Note: the PDK is modified. The flow below ran on IHP SG13G2 with a modified .lib file, in which the cells' delays, pin capacitances and power were randomly rescaled. The results are therefore not those of the original IHP SG13G2. The other PDK files (.lef, .gds, wire RC) are unchanged.

[config.mk]
export PLATFORM = ihp-sg13g2
export DESIGN_NAME = matrix_c_row_writer_flat
export DESIGN_NICKNAME = d
export VERILOG_FILES = /design/src/rtl/matrix_c_row_writer_if.sv /design/src/rtl/matrix_c_row_writer.sv /design/src/flat_wrapper.sv
export SDC_FILE = /design/constraint.sdc
export NUM_CORES = 1
export LEC_CHECK = 0
export BUFFER_PORTS_ARGS = -buffer_cell sg13g2_buf_2
export CORE_MARGIN = 22
export CORE_UTILIZATION = 52
export DETAILED_ROUTE_END_ITERATION = 7
export GPL_TIMING_DRIVEN = 0
export LIB_FILES = /design/modified/sg13g2_stdcell_typ_1p20V_25C.lib
export PLACE_DENSITY_LB_ADDON = 0.2
export SYNTH_ARGS = -nofsm -noshare
export SYNTH_HDL_FRONTEND = slang
export SYNTH_SLANG_ARGS = --single-unit
[constraint.sdc]
create_clock -name clk -period 2.6 [get_ports clk]
set_clock_uncertainty 0.15 [all_clocks]
set_input_delay 0.26 -clock clk [delete_from_list [all_inputs] [get_ports clk]]
set_output_delay 0.26 -clock clk [all_outputs]
set_load 0.01 [all_outputs]
[src/rtl/matrix_c_row_writer_if.sv]
// Row-in / word-out bus of the matrix-C row writer.
// The slave modport is the writer's view; the master modport is the view of
// whatever drives the rows and plays the C memory.
interface matrix_c_row_writer_if #(
  parameter int unsigned SIZE_COUNT = 8,
  parameter int unsigned ADDR_WIDTH = 32,
  parameter int unsigned DATA_WIDTH = 32
);
  localparam int unsigned SIZE_WIDTH = $clog2(SIZE_COUNT) + 1;

  // Row side
  logic                  row_write;
  logic                  row_ready;
  logic [ADDR_WIDTH-1:0] row_address;
  logic [SIZE_WIDTH-1:0] row_cols;
  logic [DATA_WIDTH-1:0] row_data [SIZE_COUNT];

  // Memory side
  logic                    mem_write;
  logic                    mem_ready;
  logic [ADDR_WIDTH-1:0]   mem_address;
  logic [DATA_WIDTH-1:0]   mem_write_data;
  logic [DATA_WIDTH/8-1:0] mem_write_strb;

  // Status
  logic busy;
  logic overflow;

  modport slave (
    input  row_write, row_address, row_cols, row_data, mem_ready,
    output row_ready, mem_write, mem_address, mem_write_data, mem_write_strb, busy, overflow
  );

  modport master (
    output row_write, row_address, row_cols, row_data, mem_ready,
    input  row_ready, mem_write, mem_address, mem_write_data, mem_write_strb, busy, overflow
  );
endinterface

[src/rtl/matrix_c_row_writer.sv]
// Matrix-C row writer: buffers completed result rows in a small FIFO and
// serialises each into word writes on the C memory port, honouring mem_ready.
module matrix_c_row_writer #(
  parameter int unsigned SIZE_COUNT = 8,
  parameter int unsigned ADDR_WIDTH = 32,
  parameter int unsigned DATA_WIDTH = 32,
  parameter int unsigned BUF_ROWS   = 2
) (
  input logic                   clk,
  input logic                   reset,
  matrix_c_row_writer_if.slave  bus
);
  localparam int unsigned SIZE_WIDTH = $clog2(SIZE_COUNT) + 1;
  localparam int unsigned COL_IDX_W  = (SIZE_COUNT > 1) ? $clog2(SIZE_COUNT) : 1;
  localparam int unsigned PTR_W      = $clog2(BUF_ROWS);
  localparam int unsigned CNT_W      = PTR_W + 1;
  localparam int unsigned BYTES      = DATA_WIDTH / 8;

  typedef enum logic {StIdle, StWrite} state_e;

  state_e                state_q, state_d;
  logic [SIZE_WIDTH-1:0] col_q, col_d;
  logic [PTR_W-1:0]      wr_ptr_q, rd_ptr_q;
  logic [CNT_W-1:0]      count_q;
  logic                  overflow_q;

  // Row storage; contents need no reset since count gates every read
  logic [ADDR_WIDTH-1:0] addr_mem [BUF_ROWS];
  logic [SIZE_WIDTH-1:0] cols_mem [BUF_ROWS];
  logic [DATA_WIDTH-1:0] data_mem [BUF_ROWS][SIZE_COUNT];

  logic                  full, empty, push, pop, last_col;
  logic [SIZE_WIDTH-1:0] cols_clamped;
  logic [SIZE_WIDTH-1:0] head_cols;

  // Readiness comes from the registered count only, so a same-cycle pop never frees a slot
  assign full      = (count_q == CNT_W'(BUF_ROWS));
  assign empty     = (count_q == '0);
  assign push      = bus.row_write && !full;
  assign head_cols = cols_mem[rd_ptr_q];
  assign last_col  = (col_q == head_cols - SIZE_WIDTH'(1));

  assign bus.row_ready = !full;
  assign bus.busy      = !empty || (state_q == StWrite);
  assign bus.overflow  = overflow_q;

  // Out-of-range column counts mean a full row
  always_comb begin
    cols_clamped = bus.row_cols;
    if (bus.row_cols == '0 || bus.row_cols > SIZE_WIDTH'(SIZE_COUNT)) begin
      cols_clamped = SIZE_WIDTH'(SIZE_COUNT);
    end
  end

  // Row storage write port
  always_ff @(posedge clk) begin
    if (push) begin
      addr_mem[wr_ptr_q] <= bus.row_address;
      cols_mem[wr_ptr_q] <= cols_clamped;
      for (int k = 0; k < SIZE_COUNT; k++) begin
        data_mem[wr_ptr_q][k] <= bus.row_data[k];
      end
    end
  end

  // FIFO pointers, occupancy and sticky overflow
  always_ff @(posedge clk or negedge reset) begin
    if (!reset) begin
      wr_ptr_q   <= '0;
      rd_ptr_q   <= '0;
      count_q    <= '0;
      overflow_q <= 1'b0;
    end else begin
      if (push) wr_ptr_q <= wr_ptr_q + PTR_W'(1);
      if (pop)  rd_ptr_q <= rd_ptr_q + PTR_W'(1);
      if (push && !pop)      count_q <= count_q + CNT_W'(1);
      else if (pop && !push) count_q <= count_q - CNT_W'(1);
      if (bus.row_write && full) overflow_q <= 1'b1;
    end
  end

  // FSM state and column register
  always_ff @(posedge clk or negedge reset) begin
    if (!reset) begin
      state_q <= StIdle;
      col_q   <= '0;
    end else begin
      state_q <= state_d;
      col_q   <= col_d;
    end
  end

  // Next state, pop and memory-port outputs; everything is zero outside StWrite
  always_comb begin
    state_d            = state_q;
    col_d              = col_q;
    pop                = 1'b0;
    bus.mem_write      = 1'b0;
    bus.mem_address    = '0;
    bus.mem_write_data = '0;
    bus.mem_write_strb = '0;
    unique case (state_q)
      StIdle: begin
        if (!empty) begin
          state_d = StWrite;
          col_d   = '0;
        end
      end
      StWrite: begin
        bus.mem_write      = 1'b1;
        bus.mem_address    = addr_mem[rd_ptr_q] + ADDR_WIDTH'(col_q) * ADDR_WIDTH'(BYTES);
        bus.mem_write_data = data_mem[rd_ptr_q][col_q[COL_IDX_W-1:0]];
        bus.mem_write_strb = '1;
        if (bus.mem_ready) begin
          if (last_col) begin
            pop     = 1'b1;
            state_d = StIdle;
            col_d   = '0;
          end else begin
            col_d = col_q + SIZE_WIDTH'(1);
          end
        end
      end
      default: state_d = StIdle;
    endcase
  end
endmodule

[src/flat_wrapper.sv]
// flat-port wrapper written by rule: the top's interface ports become plain ports
module matrix_c_row_writer_flat 
#(
  parameter int unsigned SIZE_COUNT = 8,
  parameter int unsigned ADDR_WIDTH = 32,
  parameter int unsigned DATA_WIDTH = 32,
  parameter int unsigned BUF_ROWS   = 2
)
  (clk, reset, bus_row_write, bus_row_address, bus_row_cols, bus_row_data, bus_mem_ready, bus_row_ready, bus_mem_write, bus_mem_address, bus_mem_write_data, bus_mem_write_strb, bus_busy, bus_overflow);
  matrix_c_row_writer_if #(.SIZE_COUNT(SIZE_COUNT), .ADDR_WIDTH(ADDR_WIDTH), .DATA_WIDTH(DATA_WIDTH)) bus_i ();
  input logic clk;
  input logic reset;
  input wire logic [$bits(bus_i.row_write)-1:0] bus_row_write;
  input wire logic [$bits(bus_i.row_address)-1:0] bus_row_address;
  input wire logic [$bits(bus_i.row_cols)-1:0] bus_row_cols;
  input wire logic [$bits(bus_i.row_data)-1:0] bus_row_data;
  input wire logic [$bits(bus_i.mem_ready)-1:0] bus_mem_ready;
  output wire logic [$bits(bus_i.row_ready)-1:0] bus_row_ready;
  output wire logic [$bits(bus_i.mem_write)-1:0] bus_mem_write;
  output wire logic [$bits(bus_i.mem_address)-1:0] bus_mem_address;
  output wire logic [$bits(bus_i.mem_write_data)-1:0] bus_mem_write_data;
  output wire logic [$bits(bus_i.mem_write_strb)-1:0] bus_mem_write_strb;
  output wire logic [$bits(bus_i.busy)-1:0] bus_busy;
  output wire logic [$bits(bus_i.overflow)-1:0] bus_overflow;
  assign bus_i.row_write = bus_row_write;
  assign bus_i.row_address = bus_row_address;
  assign bus_i.row_cols = bus_row_cols;
  assign bus_i.row_data = {>>{bus_row_data}};
  assign bus_i.mem_ready = bus_mem_ready;
  assign bus_row_ready = bus_i.row_ready;
  assign bus_mem_write = bus_i.mem_write;
  assign bus_mem_address = bus_i.mem_address;
  assign bus_mem_write_data = bus_i.mem_write_data;
  assign bus_mem_write_strb = bus_i.mem_write_strb;
  assign bus_busy = bus_i.busy;
  assign bus_overflow = bus_i.overflow;
  matrix_c_row_writer #(.SIZE_COUNT(SIZE_COUNT), .ADDR_WIDTH(ADDR_WIDTH), .DATA_WIDTH(DATA_WIDTH), .BUF_ROWS(BUF_ROWS)) u_core (.clk(clk), .reset(reset), .bus(bus_i));
endmodule
[ihp-sg13g2_excerpts/config.mk]
# Excerpt of ihp-sg13g2/config.mk
# The design's config.mk overrides what is set with ?=.
export DONT_USE_CELLS += \
sg13g2_lgcp_1 \
sg13g2_sighold \
sg13g2_slgcp_1 \
sg13g2_dfrbp_2
export CORE_MARGIN ?= 17.5
export PLACE_DENSITY ?= 0.65
export MIN_ROUTING_LAYER    ?= Metal2
export MAX_ROUTING_LAYER    ?= Metal5
[ihp-sg13g2_excerpts/tech.lef]
# Excerpt of ihp-sg13g2/lef/sg13g2_tech.lef
LAYER Metal1
  TYPE ROUTING ;
  DIRECTION HORIZONTAL ;
  PITCH 0.42 ;
  WIDTH 0.16 ;
END Metal1
LAYER Metal2
  TYPE ROUTING ;
  DIRECTION VERTICAL ;
  PITCH 0.48 ;
  WIDTH 0.20 ;
END Metal2
LAYER Metal3
  TYPE ROUTING ;
  DIRECTION HORIZONTAL ;
  PITCH 0.42 ;
  WIDTH 0.20 ;
END Metal3
LAYER Metal4
  TYPE ROUTING ;
  DIRECTION VERTICAL ;
  PITCH 0.48 ;
  WIDTH 0.20 ;
END Metal4
LAYER Metal5
  TYPE ROUTING ;
  DIRECTION HORIZONTAL ;
  PITCH 0.42 ;
  WIDTH 0.20 ;
END Metal5
# Excerpt of ihp-sg13g2/lef/sg13g2_stdcell.lef
SITE CoreSite
  CLASS CORE ;
  SIZE 0.48 BY 3.78 ;
END CoreSite
[ihp-sg13g2_excerpts/setRC.tcl]
# Excerpt of ihp-sg13g2/setRC.tcl
# Resistance in kohm and capacitance in pF, per um of wire. Final timing uses extracted values instead.
set_layer_rc -layer Metal2 -resistance 2.53519E-03 -capacitance 1.69121E-04
set_layer_rc -layer Metal3 -resistance 1.54329E-03 -capacitance 1.82832E-04
set_layer_rc -layer Metal4 -resistance 6.31424E-04 -capacitance 1.66454E-04
set_layer_rc -layer Metal5 -resistance 6.84051E-04 -capacitance 8.57431E-05
set_wire_rc -signal -resistance 2.07259E-03 -capacitance 1.73072E-04
set_wire_rc -clock -resistance 2.48603E-03 -capacitance 1.44812E-04
[ihp-sg13g2_excerpts/modified/cells.lib]
/* modified .lib (not the original values) */
/* An excerpt, not the whole library; the values are the modified ones that the flow read. Cells:
   for some kinds of gate, the type with the most instances after synthesis (run 1). Some cells of
   the worst setup path after synthesis (run 1) are included. Delay tables are given for some arcs
   of that path, cut to the rows and columns near its slews and loads. Of an arc's conditions, only
   those that set its delay on the path are kept. The other tables are samples, cut to their first
   index points. Everything else is left out. */
/* /design/modified/sg13g2_stdcell_typ_1p20V_25C.lib (modified) */
library (sg13g2_stdcell_typ_1p20V_25C) {
  delay_model : table_lookup;
  capacitive_load_unit (1,pf);
  leakage_power_unit : "1pW";
  time_unit : "1ns";
  voltage_unit : "1V";
  nom_voltage : 1.2;
  power_lut_template (POWER_7x7ds1) {
    variable_1 : input_transition_time;
    variable_2 : total_output_net_capacitance;
  }
  lu_table_template (TIMING_DELAY_7x7ds1) {
    variable_1 : input_net_transition;
    variable_2 : total_output_net_capacitance;
  }
  power_lut_template (passive_POWER_7x1ds1) {
    variable_1 : input_transition_time;
  }
  cell (sg13g2_a21oi_1) {
    area : 9.072;
    cell_leakage_power : 48.0803;
    pin (Y) {
      direction : "output";
      function : "!((A1*A2)+B1)";
      timing () {
        related_pin : "A1";
        timing_sense : negative_unate;
        timing_type : combinational;
        cell_rise (TIMING_DELAY_7x7ds1) {
          index_1 ("0.0186, 0.0966, 0.174");
          index_2 ("0.001, 0.0234, 0.039");
          values ( \
            "0.0281461, 0.107222, 0.161242", \
            "0.0435887, 0.126697, 0.180971", \
            "0.052042, 0.143071, 0.198036" \
          );
        }
      }
    }
    pin (A1) {
      direction : "input";
      capacitance : 0.00262211;
    }
    pin (A2) {
      direction : "input";
      capacitance : 0.00265306;
    }
    pin (B1) {
      direction : "input";
      capacitance : 0.00250411;
    }
  }
  cell (sg13g2_and2_1) {
    area : 9.072;
    cell_leakage_power : 119.721;
    pin (X) {
      direction : "output";
      function : "(A*B)";
      timing () {
        related_pin : "B";
        timing_sense : positive_unate;
        timing_type : combinational;
        cell_rise (TIMING_DELAY_7x7ds1) {
          index_1 ("0.0186, 0.0966");
          index_2 ("0.001, 0.0234");
          values ( \
            "0.0559829, 0.110369", \
            "0.0804078, 0.135417" \
          );
        }
      }
    }
    pin (A) {
      direction : "input";
      capacitance : 0.00236458;
    }
    pin (B) {
      direction : "input";
      capacitance : 0.00235859;
    }
  }
  cell (sg13g2_buf_16) {
    area : 45.36;
    pin (X) {
      direction : "output";
      function : "A";
      timing () {
        related_pin : "A";
        timing_sense : positive_unate;
        timing_type : combinational;
        cell_fall (TIMING_DELAY_7x7ds1) {
          index_1 ("0.0186, 0.0966, 0.174");
          index_2 ("0.001, 0.3744");
          values ( \
            "0.0631229, 0.12956", \
            "0.100157, 0.167888", \
            "0.124746, 0.194519" \
          );
        }
      }
    }
    pin (A) {
      direction : "input";
      capacitance : 0.0161974;
    }
  }
  cell (sg13g2_buf_2) {
    area : 9.072;
    cell_leakage_power : 99.8498;
    pin (X) {
      direction : "output";
      function : "A";
      internal_power () {
        related_pin : "A";
        rise_power (POWER_7x7ds1) {
          index_1 ("0.0186, 0.0966, 0.174");
          index_2 ("0.001, 0.0468");
          values ( \
            "0.0126276, 0.0139091", \
            "0.0122835, 0.0132397", \
            "0.0123816, 0.0129016" \
          );
        }
      }
    }
    pin (A) {
      direction : "input";
      capacitance : 0.0024883;
    }
  }
  cell (sg13g2_buf_8) {
    area : 23.5872;
    pin (X) {
      direction : "output";
      function : "A";
      timing () {
        related_pin : "A";
        timing_sense : positive_unate;
        timing_type : combinational;
        cell_fall (TIMING_DELAY_7x7ds1) {
          index_1 ("0.0186, 0.0966");
          index_2 ("0.001, 0.1872, 0.312");
          values ( \
            "0.0630408, 0.128584, 0.164302", \
            "0.100198, 0.166951, 0.202729" \
          );
        }
      }
    }
    pin (A) {
      direction : "input";
      capacitance : 0.00813749;
    }
  }
  cell (sg13g2_dfrbpq_1) {
    area : 48.9888;
    cell_leakage_power : 245.048;
    pin (Q) {
      direction : "output";
      function : "IQ";
      timing () {
        related_pin : "CLK";
        timing_sense : non_unate;
        timing_type : rising_edge;
        cell_fall (TIMING_DELAY_7x7ds1) {
          index_1 ("0.0186, 0.0966, 0.174");
          index_2 ("0.001, 0.0234, 0.039");
          values ( \
            "0.132685, 0.179841, 0.209609", \
            "0.165029, 0.212294, 0.242179", \
            "0.186772, 0.234012, 0.263864" \
          );
        }
      }
    }
    pin (CLK) {
      direction : "input";
      capacitance : 0.00180029;
      internal_power () {
        rise_power (passive_POWER_7x1ds1) {
          index_1 ("0.0186, 0.0966, 0.174");
          values ( \
            "0.00817463, 0.00788877, 0.00790831" \
          );
        }
      }
    }
    pin (D) {
      direction : "input";
      capacitance : 0.000922753;
    }
    pin (RESET_B) {
      direction : "input";
      capacitance : 0.00330633;
    }
    ff (IQ,IQN) {
      clear : "RESET_B'";
      clocked_on : "CLK";
      next_state : "D";
    }
  }
  cell (sg13g2_inv_1) {
    area : 5.4432;
    cell_leakage_power : 54.8128;
    pin (Y) {
      direction : "output";
      function : "!(A)";
      timing () {
        related_pin : "A";
        timing_sense : negative_unate;
        timing_type : combinational;
        cell_rise (TIMING_DELAY_7x7ds1) {
          index_1 ("0.0186, 0.0966");
          index_2 ("0.001, 0.0234, 0.039");
          values ( \
            "0.01748, 0.0721624, 0.108916", \
            "0.0338584, 0.108272, 0.146491" \
          );
        }
      }
    }
    pin (A) {
      direction : "input";
      capacitance : 0.00260938;
    }
  }
  cell (sg13g2_mux2_1) {
    area : 18.144;
    cell_leakage_power : 197.071;
    pin (X) {
      direction : "output";
      function : "(!S*A0)+(S*A1)";
      timing () {
        related_pin : "S";
        timing_sense : negative_unate;
        timing_type : combinational;
        when : "(A0 * !A1)";
        cell_rise (TIMING_DELAY_7x7ds1) {
          index_1 ("0.0186, 0.0966");
          index_2 ("0.001, 0.0234, 0.039");
          values ( \
            "0.0832046, 0.133059, 0.164511", \
            "0.107181, 0.15711, 0.188572" \
          );
        }
      }
      internal_power () {
        related_pin : "S";
        rise_power (POWER_7x7ds1) {
          index_1 ("0.0186, 0.0966");
          index_2 ("0.001, 0.0234");
          values ( \
            "0.00953061, 0.00993024", \
            "0.0094347, 0.00981407" \
          );
        }
      }
    }
    pin (A0) {
      direction : "input";
      capacitance : 0.00186297;
    }
    pin (A1) {
      direction : "input";
      capacitance : 0.00193269;
    }
    pin (S) {
      direction : "input";
      capacitance : 0.00338371;
    }
  }
  cell (sg13g2_nand2_1) {
    area : 7.2576;
    cell_leakage_power : 36.5605;
    pin (Y) {
      direction : "output";
      function : "!(A*B)";
      timing () {
        related_pin : "A";
        timing_sense : negative_unate;
        timing_type : combinational;
        cell_rise (TIMING_DELAY_7x7ds1) {
          index_1 ("0.0186, 0.0966, 0.174");
          index_2 ("0.001, 0.0234");
          values ( \
            "0.0118134, 0.0451674", \
            "0.0227269, 0.0673468", \
            "0.0281732, 0.0849202" \
          );
        }
      }
    }
    pin (A) {
      direction : "input";
      capacitance : 0.00288593;
    }
    pin (B) {
      direction : "input";
      capacitance : 0.00297812;
    }
  }
  cell (sg13g2_nor2_1) {
    area : 7.2576;
    cell_leakage_power : 52.2418;
    pin (Y) {
      direction : "output";
      function : "!(A+B)";
    }
    pin (A) {
      direction : "input";
      capacitance : 0.00228051;
    }
    pin (B) {
      direction : "input";
      capacitance : 0.00218929;
    }
  }
  cell (sg13g2_nor4_2) {
    area : 21.7728;
    pin (Y) {
      direction : "output";
      function : "!(A+B+C+D)";
      timing () {
        related_pin : "A";
        timing_sense : negative_unate;
        timing_type : combinational;
        cell_fall (TIMING_DELAY_7x7ds1) {
          index_1 ("0.0186, 0.0966, 0.174");
          index_2 ("0.001, 0.0468, 0.078");
          values ( \
            "0.0218315, 0.0665039, 0.0947471", \
            "0.0484976, 0.104261, 0.133874", \
            "0.064838, 0.134107, 0.167843" \
          );
        }
      }
      timing () {
        related_pin : "B";
        timing_sense : negative_unate;
        timing_type : combinational;
        cell_rise (TIMING_DELAY_7x7ds1) {
          index_1 ("0.0186, 0.0966, 0.174");
          index_2 ("0.001, 0.0468, 0.078");
          values ( \
            "0.0840576, 0.301155, 0.446921", \
            "0.1041, 0.322247, 0.468305", \
            "0.117144, 0.339022, 0.485389" \
          );
        }
      }
    }
    pin (A) {
      direction : "input";
      capacitance : 0.00431916;
    }
    pin (B) {
      direction : "input";
      capacitance : 0.00428787;
    }
    pin (C) {
      direction : "input";
      capacitance : 0.00425404;
    }
    pin (D) {
      direction : "input";
      capacitance : 0.00415048;
    }
  }
  cell (sg13g2_o21ai_1) {
    area : 9.072;
    cell_leakage_power : 94.98;
    pin (Y) {
      direction : "output";
      function : "!((A1+A2)*B1)";
      timing () {
        related_pin : "A1";
        timing_sense : negative_unate;
        timing_type : combinational;
        cell_rise (TIMING_DELAY_7x7ds1) {
          index_1 ("0.0186, 0.0966, 0.174");
          index_2 ("0.001, 0.0234, 0.039");
          values ( \
            "0.0561469, 0.187847, 0.278027", \
            "0.0800926, 0.215067, 0.305484", \
            "0.0956626, 0.238363, 0.329111" \
          );
        }
      }
    }
    pin (A1) {
      direction : "input";
      capacitance : 0.00330412;
    }
    pin (A2) {
      direction : "input";
      capacitance : 0.00327379;
    }
    pin (B1) {
      direction : "input";
      capacitance : 0.00314544;
    }
  }
  cell (sg13g2_or2_1) {
    area : 9.072;
    cell_leakage_power : 76.9797;
    pin (X) {
      direction : "output";
      function : "(A+B)";
      timing () {
        related_pin : "A";
        timing_sense : positive_unate;
        timing_type : combinational;
        cell_rise (TIMING_DELAY_7x7ds1) {
          index_1 ("0.0186, 0.0966, 0.174");
          index_2 ("0.001, 0.0234");
          values ( \
            "0.0529847, 0.115001", \
            "0.0879186, 0.150426", \
            "0.110447, 0.173772" \
          );
        }
      }
    }
    pin (A) {
      direction : "input";
      capacitance : 0.00222187;
    }
    pin (B) {
      direction : "input";
      capacitance : 0.00206741;
    }
  }
  cell (sg13g2_tiehi) {
    area : 7.2576;
    cell_leakage_power : 24.9684;
    pin (L_HI) {
      direction : "output";
      function : "1";
    }
  }
  cell (sg13g2_xnor2_1) {
    area : 14.5152;
    cell_leakage_power : 157.761;
    pin (Y) {
      direction : "output";
      function : "!(A^B)";
      timing () {
        related_pin : "A";
        timing_sense : non_unate;
        timing_type : combinational;
        cell_rise (TIMING_DELAY_7x7ds1) {
          index_1 ("0.0186, 0.0966");
          index_2 ("0.001, 0.0234, 0.039");
          values ( \
            "0.0348135, 0.119306, 0.176862", \
            "0.0524402, 0.139893, 0.197683" \
          );
        }
      }
    }
    pin (A) {
      direction : "input";
      capacitance : 0.00489096;
    }
    pin (B) {
      direction : "input";
      capacitance : 0.00442683;
    }
  }
}
# results with the modified .lib
-- The excerpt's cells in the synthesized netlist (run 1)
- cells by type (library cell ; count ; total area (µm²)):
    mux2_1 ; 600 ; 10886.4
    dfrbpq_1 ; 594 ; 29099.3
    buf_2 ; 81 ; 734.8
    and2_1 ; 43 ; 390.1
    nand2_1 ; 39 ; 283.0
    a21oi_1 ; 32 ; 290.3
    nor2_1 ; 28 ; 203.2
    o21ai_1 ; 23 ; 208.7
    buf_8 ; 17 ; 401.0
    xnor2_1 ; 16 ; 232.2
    inv_1 ; 8 ; 43.5
    or2_1 ; 6 ; 54.4
    nor4_2 ; 4 ; 87.1
    buf_16 ; 3 ; 136.1
    tiehi ; 1 ; 7.3
    types not in the excerpt (22) ; 347 ; 8050.4
    all cells ; 1842 ; 51107.9

-- Cell delays on the worst setup path before layout (run 1)
Ideal clock, no wire load.
- kind: register to output
- launch clock arrival: 0.0000 ns
- arc by arc (library cell ; timing arc ; edges ; input transition (ns) ; load capacitance (pF) ; cell delay (ns) ; arrival at the output (ns)):
    dfrbpq_1 ; CLK->Q ; rise->fall ; 0.0000 ; 0.0159 ; 0.1564 ; 0.1564
    buf_16 ; A->X ; fall->fall ; 0.0493 ; 0.0243 ; 0.0819 ; 0.2382
    mux2_1 ; S->X ; fall->rise ; 0.0216 ; 0.0083 ; 0.1003 ; 0.3386
    buf_8 ; A->X ; rise->rise ; 0.0370 ; 0.0078 ; 0.0675 ; 0.4060
    and2_1 ; B->X ; rise->rise ; 0.0185 ; 0.0083 ; 0.0736 ; 0.4796
    buf_8 ; A->X ; rise->rise ; 0.0382 ; 0.0124 ; 0.0698 ; 0.5494
    nor4_2 ; A->Y ; rise->fall ; 0.0208 ; 0.0080 ; 0.0294 ; 0.5789
    buf_8 ; A->X ; fall->fall ; 0.0289 ; 0.0274 ; 0.0773 ; 0.6562
    nor4_2 ; B->Y ; fall->rise ; 0.0262 ; 0.0083 ; 0.1205 ; 0.7766
    buf_8 ; A->X ; rise->rise ; 0.1055 ; 0.0192 ; 0.1037 ; 0.8804
    and4_1 ; B->X ; rise->rise ; 0.0272 ; 0.0057 ; 0.1171 ; 0.9974
    mux2_1 ; S->X ; rise->fall ; 0.0389 ; 0.0100 ; 0.1252 ; 1.1226
- arrival time: 1.1226 ns
- data required time: 2.1900 ns
- slack: 1.0674 ns

# results with the modified .lib
==> qor.yml, run 1 <==
reg2reg_to: "u_core.data_mem[0][189]$_DFFE_PP_"
status: "finished with violations"
power.density_nw_per_um2: 564
dp.cells: 2904
wl_metal4_um: 2290
ys_seq_area_share_pct: 56.9
p_seq_share_pct: 39.0
cts_made_buffers: 92
clockPowerShare_pct: 24.2
seq_area_um2: 29100
design_area_um2: 69100
grt.total_usage_pct: 12.9
fill_cells: 3807
switching_share_pct: 23.0
startpoint_type: "flop"
fmaxAchievable_mhz: 410
top_layer: "Metal4"
synth_warnings: 1
clock-root-buffer: "buf_16"
n_tap_cell: 0
place_ws_ps: -729
core_um2: 97000
leakage_nw: 1180
design.die.area_um2: 128000
setup_viol: 0
vdd_drop_max_mv: 8.90
cts.htree.levels: 4
grt_pass1_wl_um: 182000
reg2reg_depth: 12
r2r_start: "u_core.count_q[1]$_DFFE_PN0P_"
tns_ps: 0
ant_nets: 0
antennaDiodeCount: 0
power.internal_mw: 30.0
die_h_um: 358
worstPathMaxFanout: 8
start_util_pct: 52.7
worstMarginPinSlew_ps: 459
synth_area_leaders: "dfrbpq_1 57%, mux2_1 21%, mux4_1 12%, buf_2 1.4%, buf_8 0.78%"
clk_pin_slew_ps: 20
synth.avg_cell_area_um2: 27.7
drt-pass1-iter-count: 5
synth_most_common_cell: "mux2_1"
fp.dieW_um: 358
crit_start: "u_core.rd_ptr_q$_DFFE_PN0P_"
setup.worst_path.class: "flop to output pin"
syn-cell-area_um2: 51100
fin_crit_ps: 2440
holdCritStartpoint: "u_core.cols_mem[1][3]$_DFFE_PP_"
ys_ff_latch: 594
slew_headroom_pct: 81.7
overflow: 0
cts_sinks: 594
drv_cap: 0
areaGrowthSynthToFinish_pct: 35.2
cts_buffer_depth: 3
violations: "max-fanout violations"
drive_above_1_share_pct: 19.0
routabilityCongestion: 0.573
end_kind: "output pin"
cts_tree: "built"
nNetsFinal: 3592
maxSlewViolCount: 0
hold_viol: 0
grt_max_degree: 17
metal3WireLength_um: 62000
total_power_mw: 39.0
p_comb_share_pct: 36.9
io_pins: 368
wire_per_inst_um: 38.8
period_share_pct: 93.8
antenna_found_initial: 0
clk_latency_ps: 330
hpwl_um: 100000
multi_input_area_um2: 20100
synth_ff_type: "dfrbpq_1"
p_sw_mw: 8.96
synth_cell_types: 37
rsz0062_at_grt: "yes"
r2r_slack_ps: 620
rows: 82
endpoint: "bus_mem_write_data[16]"
placed_cell_area_um2: 59500
cp.required_ps: 2190
syn_inst: 1842
netlist.area_leader.share_pct: 56.9
crit_arrival_ps: 2030
drc_errors: 0
grt_pass1_vias: 21300
fin_cells: 3300
yosysTopAreaCell: "dfrbpq_1"
fanout_violations: 1
portBuffers: 365
drt_iter0_drc: 804
worst_slack_ps: 161
wirelength_um: 128000
synth_commonest_cells: "600 x mux2_1, 594 x dfrbpq_1, 160 x mux4_1, 81 x buf_2, 43 x and2_1"
holdCritPathClass: "flop to flop"
vias: 19300
drt-metal2-wl_um: 63800
viasPerCell: 5.84
==> flip-flops by register name, summed over array words and instances, names as in the netlist <==
name and flops:
u_core.data_mem 512, u_core.addr_mem 64, u_core.cols_mem 8, u_core.wr_ptr_q 1
u_core.state_q 1, u_core.col_q 4, u_core.bus.overflow 1, u_core.count_q 2
u_core.rd_ptr_q 1
==> power by group through the flow <==
stage,Combinational [mW],Clock [mW],Sequential [mW]
after floorplan,9.48,0,14.5
after global placement,12.9,0,15.0
after CTS,14.2,9.43,15.2
final,14.4,9.43,15.2
after detailed placement,13.5,0,15.2
after global routing,15.3,9.77,15.5
==> cell usage in the layout, fill, tap and decap left out, types with 28 or more instances in the layout <==
master and count:
a21oi_1 32, and2_1 43, buf_1 123, buf_16 100
buf_2 449, buf_4 34, buf_8 33, dfrbpq_1 594
dlygate4sd3_1 298, mux2_1 600, mux4_1 160, nand2_1 39
nor2_1 28, tiehi 584
==> area by class of cell <==
| class | count | share of cell area (%) |
|---|---|---|
| plain buffers | 163 | 2.85 |
| clock buffers | 97 | 6.37 |
| clock inverters | 1 | 0.0158 |
| inverters | 9 | 0.0735 |
| multi-input cells | 1075 | 29.0 |
| flip-flops and latches | 594 | 42.1 |
| tie cells | 584 | 6.13 |
| repair buffers | 777 | 13.4 |
==> stage by stage <==
step | hold slack, ps | util (%)
3_5_place_dp | 68.5 | 61.3
3_3_place_gp | 62.6 | 60.5
5_1_grt | 84.3 | 71.2
4_1_cts | 74.5 | 71.1
6_report | 76.1 | 71.2
2_1_floorplan | 54.1 | -
==> layer usage <==
| metal | global-route usage, % | vias to the layer above |
|---|---|---|
| Metal1 | - | 9798 |
| Metal2 | 29.3 | 9142 |
| Metal3 | 22.7 | 341 |
| Metal4 | 0.265 | 0 |
| Metal5 | 0 | - |
==> cells by family after synthesis <==
family                 after synthesis  share of synthesized area (%)
multiplexers                       760                           33.2
flip-flops                         594                           56.9
AND/OR/NAND/NOR                    224                           4.07
buffers and inverters              172                           3.80
AO/OA/AOI/OAI                       71                           1.38
XOR/XNOR                            20                          0.568
other                                1                         0.0142
==> timing repair <==
action	in CTS	in global routing
setup buffers	0	0
endpoints found under the hold margin	590	0
resized for setup	51	21
hold buffers	298	0
gates cloned	0	0
endpoints found under the setup margin	62	47
==> worst min path at each step <==
stage / to / slack (ps) / cells past startpoint
2_1_floorplan: u_core.cols_mem[0][2]$_DFFE_PP_ / 50 / 2
3_3_place_gp: u_core.cols_mem[0][2]$_DFFE_PP_ / 60 / 2
3_5_place_dp: u_core.cols_mem[0][2]$_DFFE_PP_ / 70 / 2
4_1_cts: u_core.cols_mem[0][2]$_DFFE_PP_ / 70 / 2
5_1_grt: u_core.cols_mem[0][2]$_DFFE_PP_ / 80 / 2
6_report: u_core.cols_mem[1][3]$_DFFE_PP_ / 80 / 2
==> critical path, stage by stage (launching register included) <==
cell and delay (ps):
dfrbpq_1 180, buf_16 90, buf_16 60, buf_4 130, buf_16 90, buf_8 90, buf_8 80, buf_4 130
buf_8 100, buf_8 100, buf_2 120, buf_8 110, mux4_1 110, mux4_1 150, and2_1 70, buf_2 90
Note: power is estimated with default switching activity, not from simulation.
==> run 2, diff against run 1 <==
--- a/config.mk
+++ b/config.mk
@@ -7,7 +7,7 @@
 export LEC_CHECK = 0
 export BUFFER_PORTS_ARGS = -buffer_cell sg13g2_buf_2
 export CORE_MARGIN = 22
-export CORE_UTILIZATION = 52
+export CORE_UTILIZATION = 55
 export DETAILED_ROUTE_END_ITERATION = 7
 export GPL_TIMING_DRIVEN = 0
 export LIB_FILES = /design/modified/sg13g2_stdcell_typ_1p20V_25C.lib
# results with the modified .lib
==> run 2 against run 1 <==
Net effect:
- the flow still finishes with violations (max-fanout violations)
- setup slack got worse by 17 ps
- cell area hardly changed
- combinational power about the same
- cell count unchanged
- first-iteration DRC count increased by 36%
- non-clock buffer count stayed put
- utilization up 3.9 points
- total power about the same
- clock power barely moved
- critical path depth down 6
- global-route usage rose by 0.52 points
- critical path type unchanged
- largest cell class unchanged
- highest routed layer is now Metal5
==> qor.yml, run 2 (synthesis gave the netlist of run 1 again) <==
status: "finished with violations"
violations: "max-fanout violations"
drive_above_1_share_pct: 18.9
p_comb_share_pct: 36.8
io_pins: 368
placed_cell_area_um2: 59500
fp.dieW_um: 349
startpoint_type: "flop"
cts_setup_buffers: 0
clk_pin_slew_ps: 20
layout_commonest_cell: "mux2_1"
wirelength_um: 126000
design_area_um2: 69100
fin_util_pct: 75.1
rsz0062_at_grt: "no"
period_share_pct: 94.5
drv_cap: 0
clock-root-buffer: "buf_16"
metal3WireLength_um: 54400
setup_viol: 0
ant_nets: 0
overflow: 0
drc_errors: 0
die_h_um: 349
cts_buffer_depth: 3
drt-metal2-wl_um: 69000
antennaDiodeCount: 0
maxSlewViolCount: 0
grt_pass1_wl_um: 181000
nNetsFinal: 3592
drt-pass1-iter-count: 4
total_power_mw: 39.0
portBuffers: 365
grt.total_usage_pct: 13.4
regMostFlops: "u_core.data_mem"
wire_per_inst_um: 38.3
fanout_violations: 1
routabilityCongestion: 0.571
drt_iter0_drc: 1091
cts.htree.levels: 4
tns_ps: 0
switching_share_pct: 23.0
power.internal_mw: 30.0
cts_sinks: 594
wl_metal4_um: 2890
clockPowerShare_pct: 24.2
dp.cells: 2904
final_cell_mix: "600 x mux2_1, 593 x dfrbpq_1, 584 x tiehi"
n_tap_cell: 0
slew_headroom_pct: 83.2
hold_ws_ps: 69.1
p_seq_share_pct: 39.0
place_ws_ps: -737
worst_slack_ps: 144
grt_pass1_vias: 21300
hpwl_um: 98500
vdd_drop_max_mv: 14.3
areaGrowthSynthToFinish_pct: 35.2
end_kind: "output pin"
hold_viol: 0
power.density_nw_per_um2: 564
cts_made_buffers: 92
clk_latency_ps: 330
crit_arrival_ps: 2050
grt_max_degree: 17
antenna_found_initial: 0
viasPerCell: 5.94
setup.worst_path.class: "flop to output pin"
fin_crit_ps: 2460
cp.required_ps: 2190
vias: 19600
core_um2: 92000
worstMarginPinSlew_ps: 422
holdCritPathClass: "flop to flop"
reg_top3: "u_core.data_mem (512), u_core.addr_mem (64), u_core.cols_mem (8)"
p_sw_mw: 8.96
rows: 80
largest_register_ff_count: 512
worstPathMaxFanout: 8
cts_tree: "built"
leakage_nw: 1060
fin_cells: 3300
fmaxAchievable_mhz: 407
design.die.area_um2: 122000
start_util_pct: 55.5
==> run 2: repair_timing <==
action / in CTS / in global routing
endpoints found under the setup margin: 61 / 47
hold buffers: 298 / 0
endpoints found under the hold margin: 589 / 0
resized for setup: 54 / 17
==> run 2: area by class of cell <==
cell class,count,area [µm²]
plain buffers,163,1980
clock buffers,97,4400
clock inverters,1,10.9
fillers,3349,22900
inverters,9,50.8
multi-input cells,1075,20100
flip-flops and latches,594,29100
tie cells,584,4240
repair buffers,777,9270
==> run 2: path summary, 6_finish.rpt <==
kind                       depth (start not counted)                       startpoint  slack (ps)                                end
min in group asynchronous                          2                            reset         340        u_core.rd_ptr_q$_DFFE_PN0P_
setup reg to reg                                  12    u_core.count_q[1]$_DFFE_PN0P_         670  u_core.data_mem[0][187]$_DFFE_PP_
setup / recovery                                   9      u_core.col_q[1]$_DFFE_PN0P_         140             bus_mem_write_data[30]
hold / removal                                     2  u_core.cols_mem[1][2]$_DFFE_PP_          70    u_core.cols_mem[1][2]$_DFFE_PP_
hold reg to reg                                    2  u_core.cols_mem[1][2]$_DFFE_PP_          70    u_core.cols_mem[1][2]$_DFFE_PP_
max in group asynchronous                          3                            reset        1700      u_core.count_q[1]$_DFFE_PN0P_
==> run 2: per-layer routing <==
metal | global-route usage (%) | part of all wire (%) | vias to the layer above
Metal3 | 20.9 | 43 | 414
Metal1 | - | - | 9796
Metal4 | 0.115 | 2.3 | 4
Metal5 | 0 | 0.0048 | -
Metal2 | 34.0 | 55 | 9394
==> run 2: power by group through the flow <==
stage	combinational, mW	clock [mW]	sequential (mW)
2_1_floorplan	9.48	0	14.5
3_3_place_gp	12.9	0	15.0
3_5_place_dp	13.5	0	15.2
4_1_cts	14.2	9.42	15.2
5_1_grt	15.3	9.74	15.5
6_report	14.4	9.43	15.2
==> run 2: critical path, cell delays in order (launching register included) <==
cell      delay, ps
dfrbpq_1        170
buf_2           170
buf_2           150
buf_2           210
buf_2           170
buf_1           310
mux4_1          240
mux4_1          140
and2_1           60
buf_2            90
==> run 3, diff against run 2 <==
--- a/config.mk
+++ b/config.mk
@@ -7,7 +7,7 @@
 export LEC_CHECK = 0
 export BUFFER_PORTS_ARGS = -buffer_cell sg13g2_buf_2
 export CORE_MARGIN = 22
-export CORE_UTILIZATION = 55
+export CORE_UTILIZATION = 45
 export DETAILED_ROUTE_END_ITERATION = 7
 export GPL_TIMING_DRIVEN = 0
 export LIB_FILES = /design/modified/sg13g2_stdcell_typ_1p20V_25C.lib
# results with the modified .lib
==> run 3 against run 2 <==
Net effect:
- the flow still finishes with violations (max-fanout violations)
- register-to-register slack improved by 100 ps
- critical path depth rose by 6
- setup slack got worse by 14 ps
- sequential power barely moved
- total power rose by 0.12%
- die area rose by 19%
- critical path type unchanged
- critical endpoint is now bus_mem_write_data[11]
- largest power group unchanged
==> qor.yml, run 3 (synthesis gave the netlist of run 1 again) <==
setup.worst_path.class: "flop to output pin"
period_share_pct: 95.0
gr-usage-metal3_pct: 18.5
clk_latency_ps: 330
end_kind: "output pin"
total_power_mw: 39.0
globalRoute.busiestLayer: "Metal2"
crit_chain: "buf_16, buf_16, buf_4, buf_16, buf_4, buf_8, buf_8, buf_8, buf_8, buf_2, buf_8, mux4_1, mux4_1, and2_1, buf_2"
grt_util_metal4_pct: 0.0702
grt.total_usage_pct: 11.5
portBuffers: 365
cts_made_buffers: 92
antenna_found_initial: 0
holdCritPathClass: "flop to flop"
largest_register_ff_count: 512
cts_tree: "built"
start_util_pct: 45.7
reg_top3: "u_core.data_mem (512), u_core.addr_mem (64), u_core.cols_mem (8)"
crit_arrival_ps: 2060
fp.dieW_um: 381
core_um2: 112000
use_metal2_pct: 28.6
design_area_um2: 69100
ant_nets: 0
wire_per_inst_um: 39.4
grt_pass1_vias: 21100
layout_commonest_cell: "mux2_1"
drt_iter0_drc: 927
cp.required_ps: 2190
vdd_drop_max_mv: 6.98
rows: 88
cts.htree.levels: 4
dp.cells: 2904
rsz0062_at_grt: "no"
grt_pass1_wl_um: 183000
grt_max_degree: 17
placed_cell_area_um2: 59500
cpMostUsedCell: "buf_8"
worst_slack_ps: 130
violations: "max-fanout violations"
fin_cells: 3300
hpwl_um: 103000
place_ws_ps: -796
antennaDiodeCount: 0
slew_headroom_pct: 83.7
maxSlewViolCount: 0
design.die.area_um2: 145000
setup_viol: 0
hold_viol: 0
leakage_nw: 1570
die_h_um: 381
cts_setup_buffers: 0
drv_cap: 0
clk_pin_slew_ps: 20
slowest_delay_ps: 180
drive_above_1_share_pct: 18.9
routabilityCongestion: 0.545
power.density_nw_per_um2: 565
startpoint_type: "flop"
nNetsFinal: 3592
areaGrowthSynthToFinish_pct: 35.2
status: "finished with violations"
cts_buffer_depth: 3
cts_sinks: 594
worstPathMaxFanout: 8
wirelength_um: 130000
tns_ps: 0
n_tap_cell: 0
clock-root-buffer: "buf_16"
regMostFlops: "u_core.data_mem"
overflow: 0
fmaxAchievable_mhz: 405
io_pins: 368
fanout_violations: 1
final_cell_mix: "600 x mux2_1, 594 x dfrbpq_1, 584 x tiehi"
vias: 19100
drt-pass1-iter-count: 5
viasPerCell: 5.80
worstMarginPinSlew_ps: 409
fin_crit_ps: 2470
critPathSlowestCell: "dfrbpq_1"
drc_errors: 0
[run 3: through the flow]
step	hold WS, ps	utilization, %
after floorplan	54.1	-
after global placement	62.8	52.4
after detailed placement	65.0	53.1
after CTS	71.0	61.7
after global routing	84.7	61.7
final	70.6	61.7
[run 3: cell type report]
cell class              instances  area [µm²]
multi-input cells            1075       20100
plain buffers                 163        1980
fillers                      5154       42800
clock inverters                 1        10.9
tie cells                     584        4240
flip-flops and latches        594       29100
repair buffers                777        9240
clock buffers                  97        4400
inverters                       9        50.8
[run 3: path summary, 6_finish.rpt]
check	startpoint	end	cells past startpoint	slack, ps
max	u_core.rd_ptr_q$_DFFE_PN0P_	bus_mem_write_data[11]	15	130
min	u_core.cols_mem[0][3]$_DFFE_PP_	u_core.cols_mem[0][3]$_DFFE_PP_	2	70
max reg2reg	u_core.count_q[1]$_DFFE_PN0P_	u_core.addr_mem[1][13]$_DFFE_PP_	11	770
min reg2reg	u_core.cols_mem[0][3]$_DFFE_PP_	u_core.cols_mem[0][3]$_DFFE_PP_	2	70
max in group asynchronous	reset	u_core.count_q[1]$_DFFE_PN0P_	3	1710
min in group asynchronous	reset	u_core.rd_ptr_q$_DFFE_PN0P_	2	330
[run 3: metal layers]
metal   share of wire [%]  routed length [µm]  up-vias
Metal5              0.044                  57        -
Metal1                  -                   -     9791
Metal3                 44               56900      343
Metal4                1.9                2480        7
Metal2                 54               70600     8992
[run 3: critical path, delay by kind of cell (launching register included)]
family / cells / cell delay [ps]
DFF: 1 / 180
and+or+nand+nor: 1 / 90
buffers and inverters: 12 / 1190
muxes: 2 / 250
[run 3: power breakdown]
| part | internal [mW] | switching, mW | total [mW] |
|---|---|---|---|
| sequential | 13.8 | 1.37 | 15.2 |
| clock | 7.03 | 2.41 | 9.44 |
| combinational | 9.19 | 5.26 | 14.4 |
[run 3: timing repair]
action / 4_1_cts / 5_1_grt
gates resized for setup: 62 / 6
hold buffers: 298 / 0
hold endpoints to repair: 591 / 0
setup endpoints to repair: 62 / 33
cloned: 0 / 0
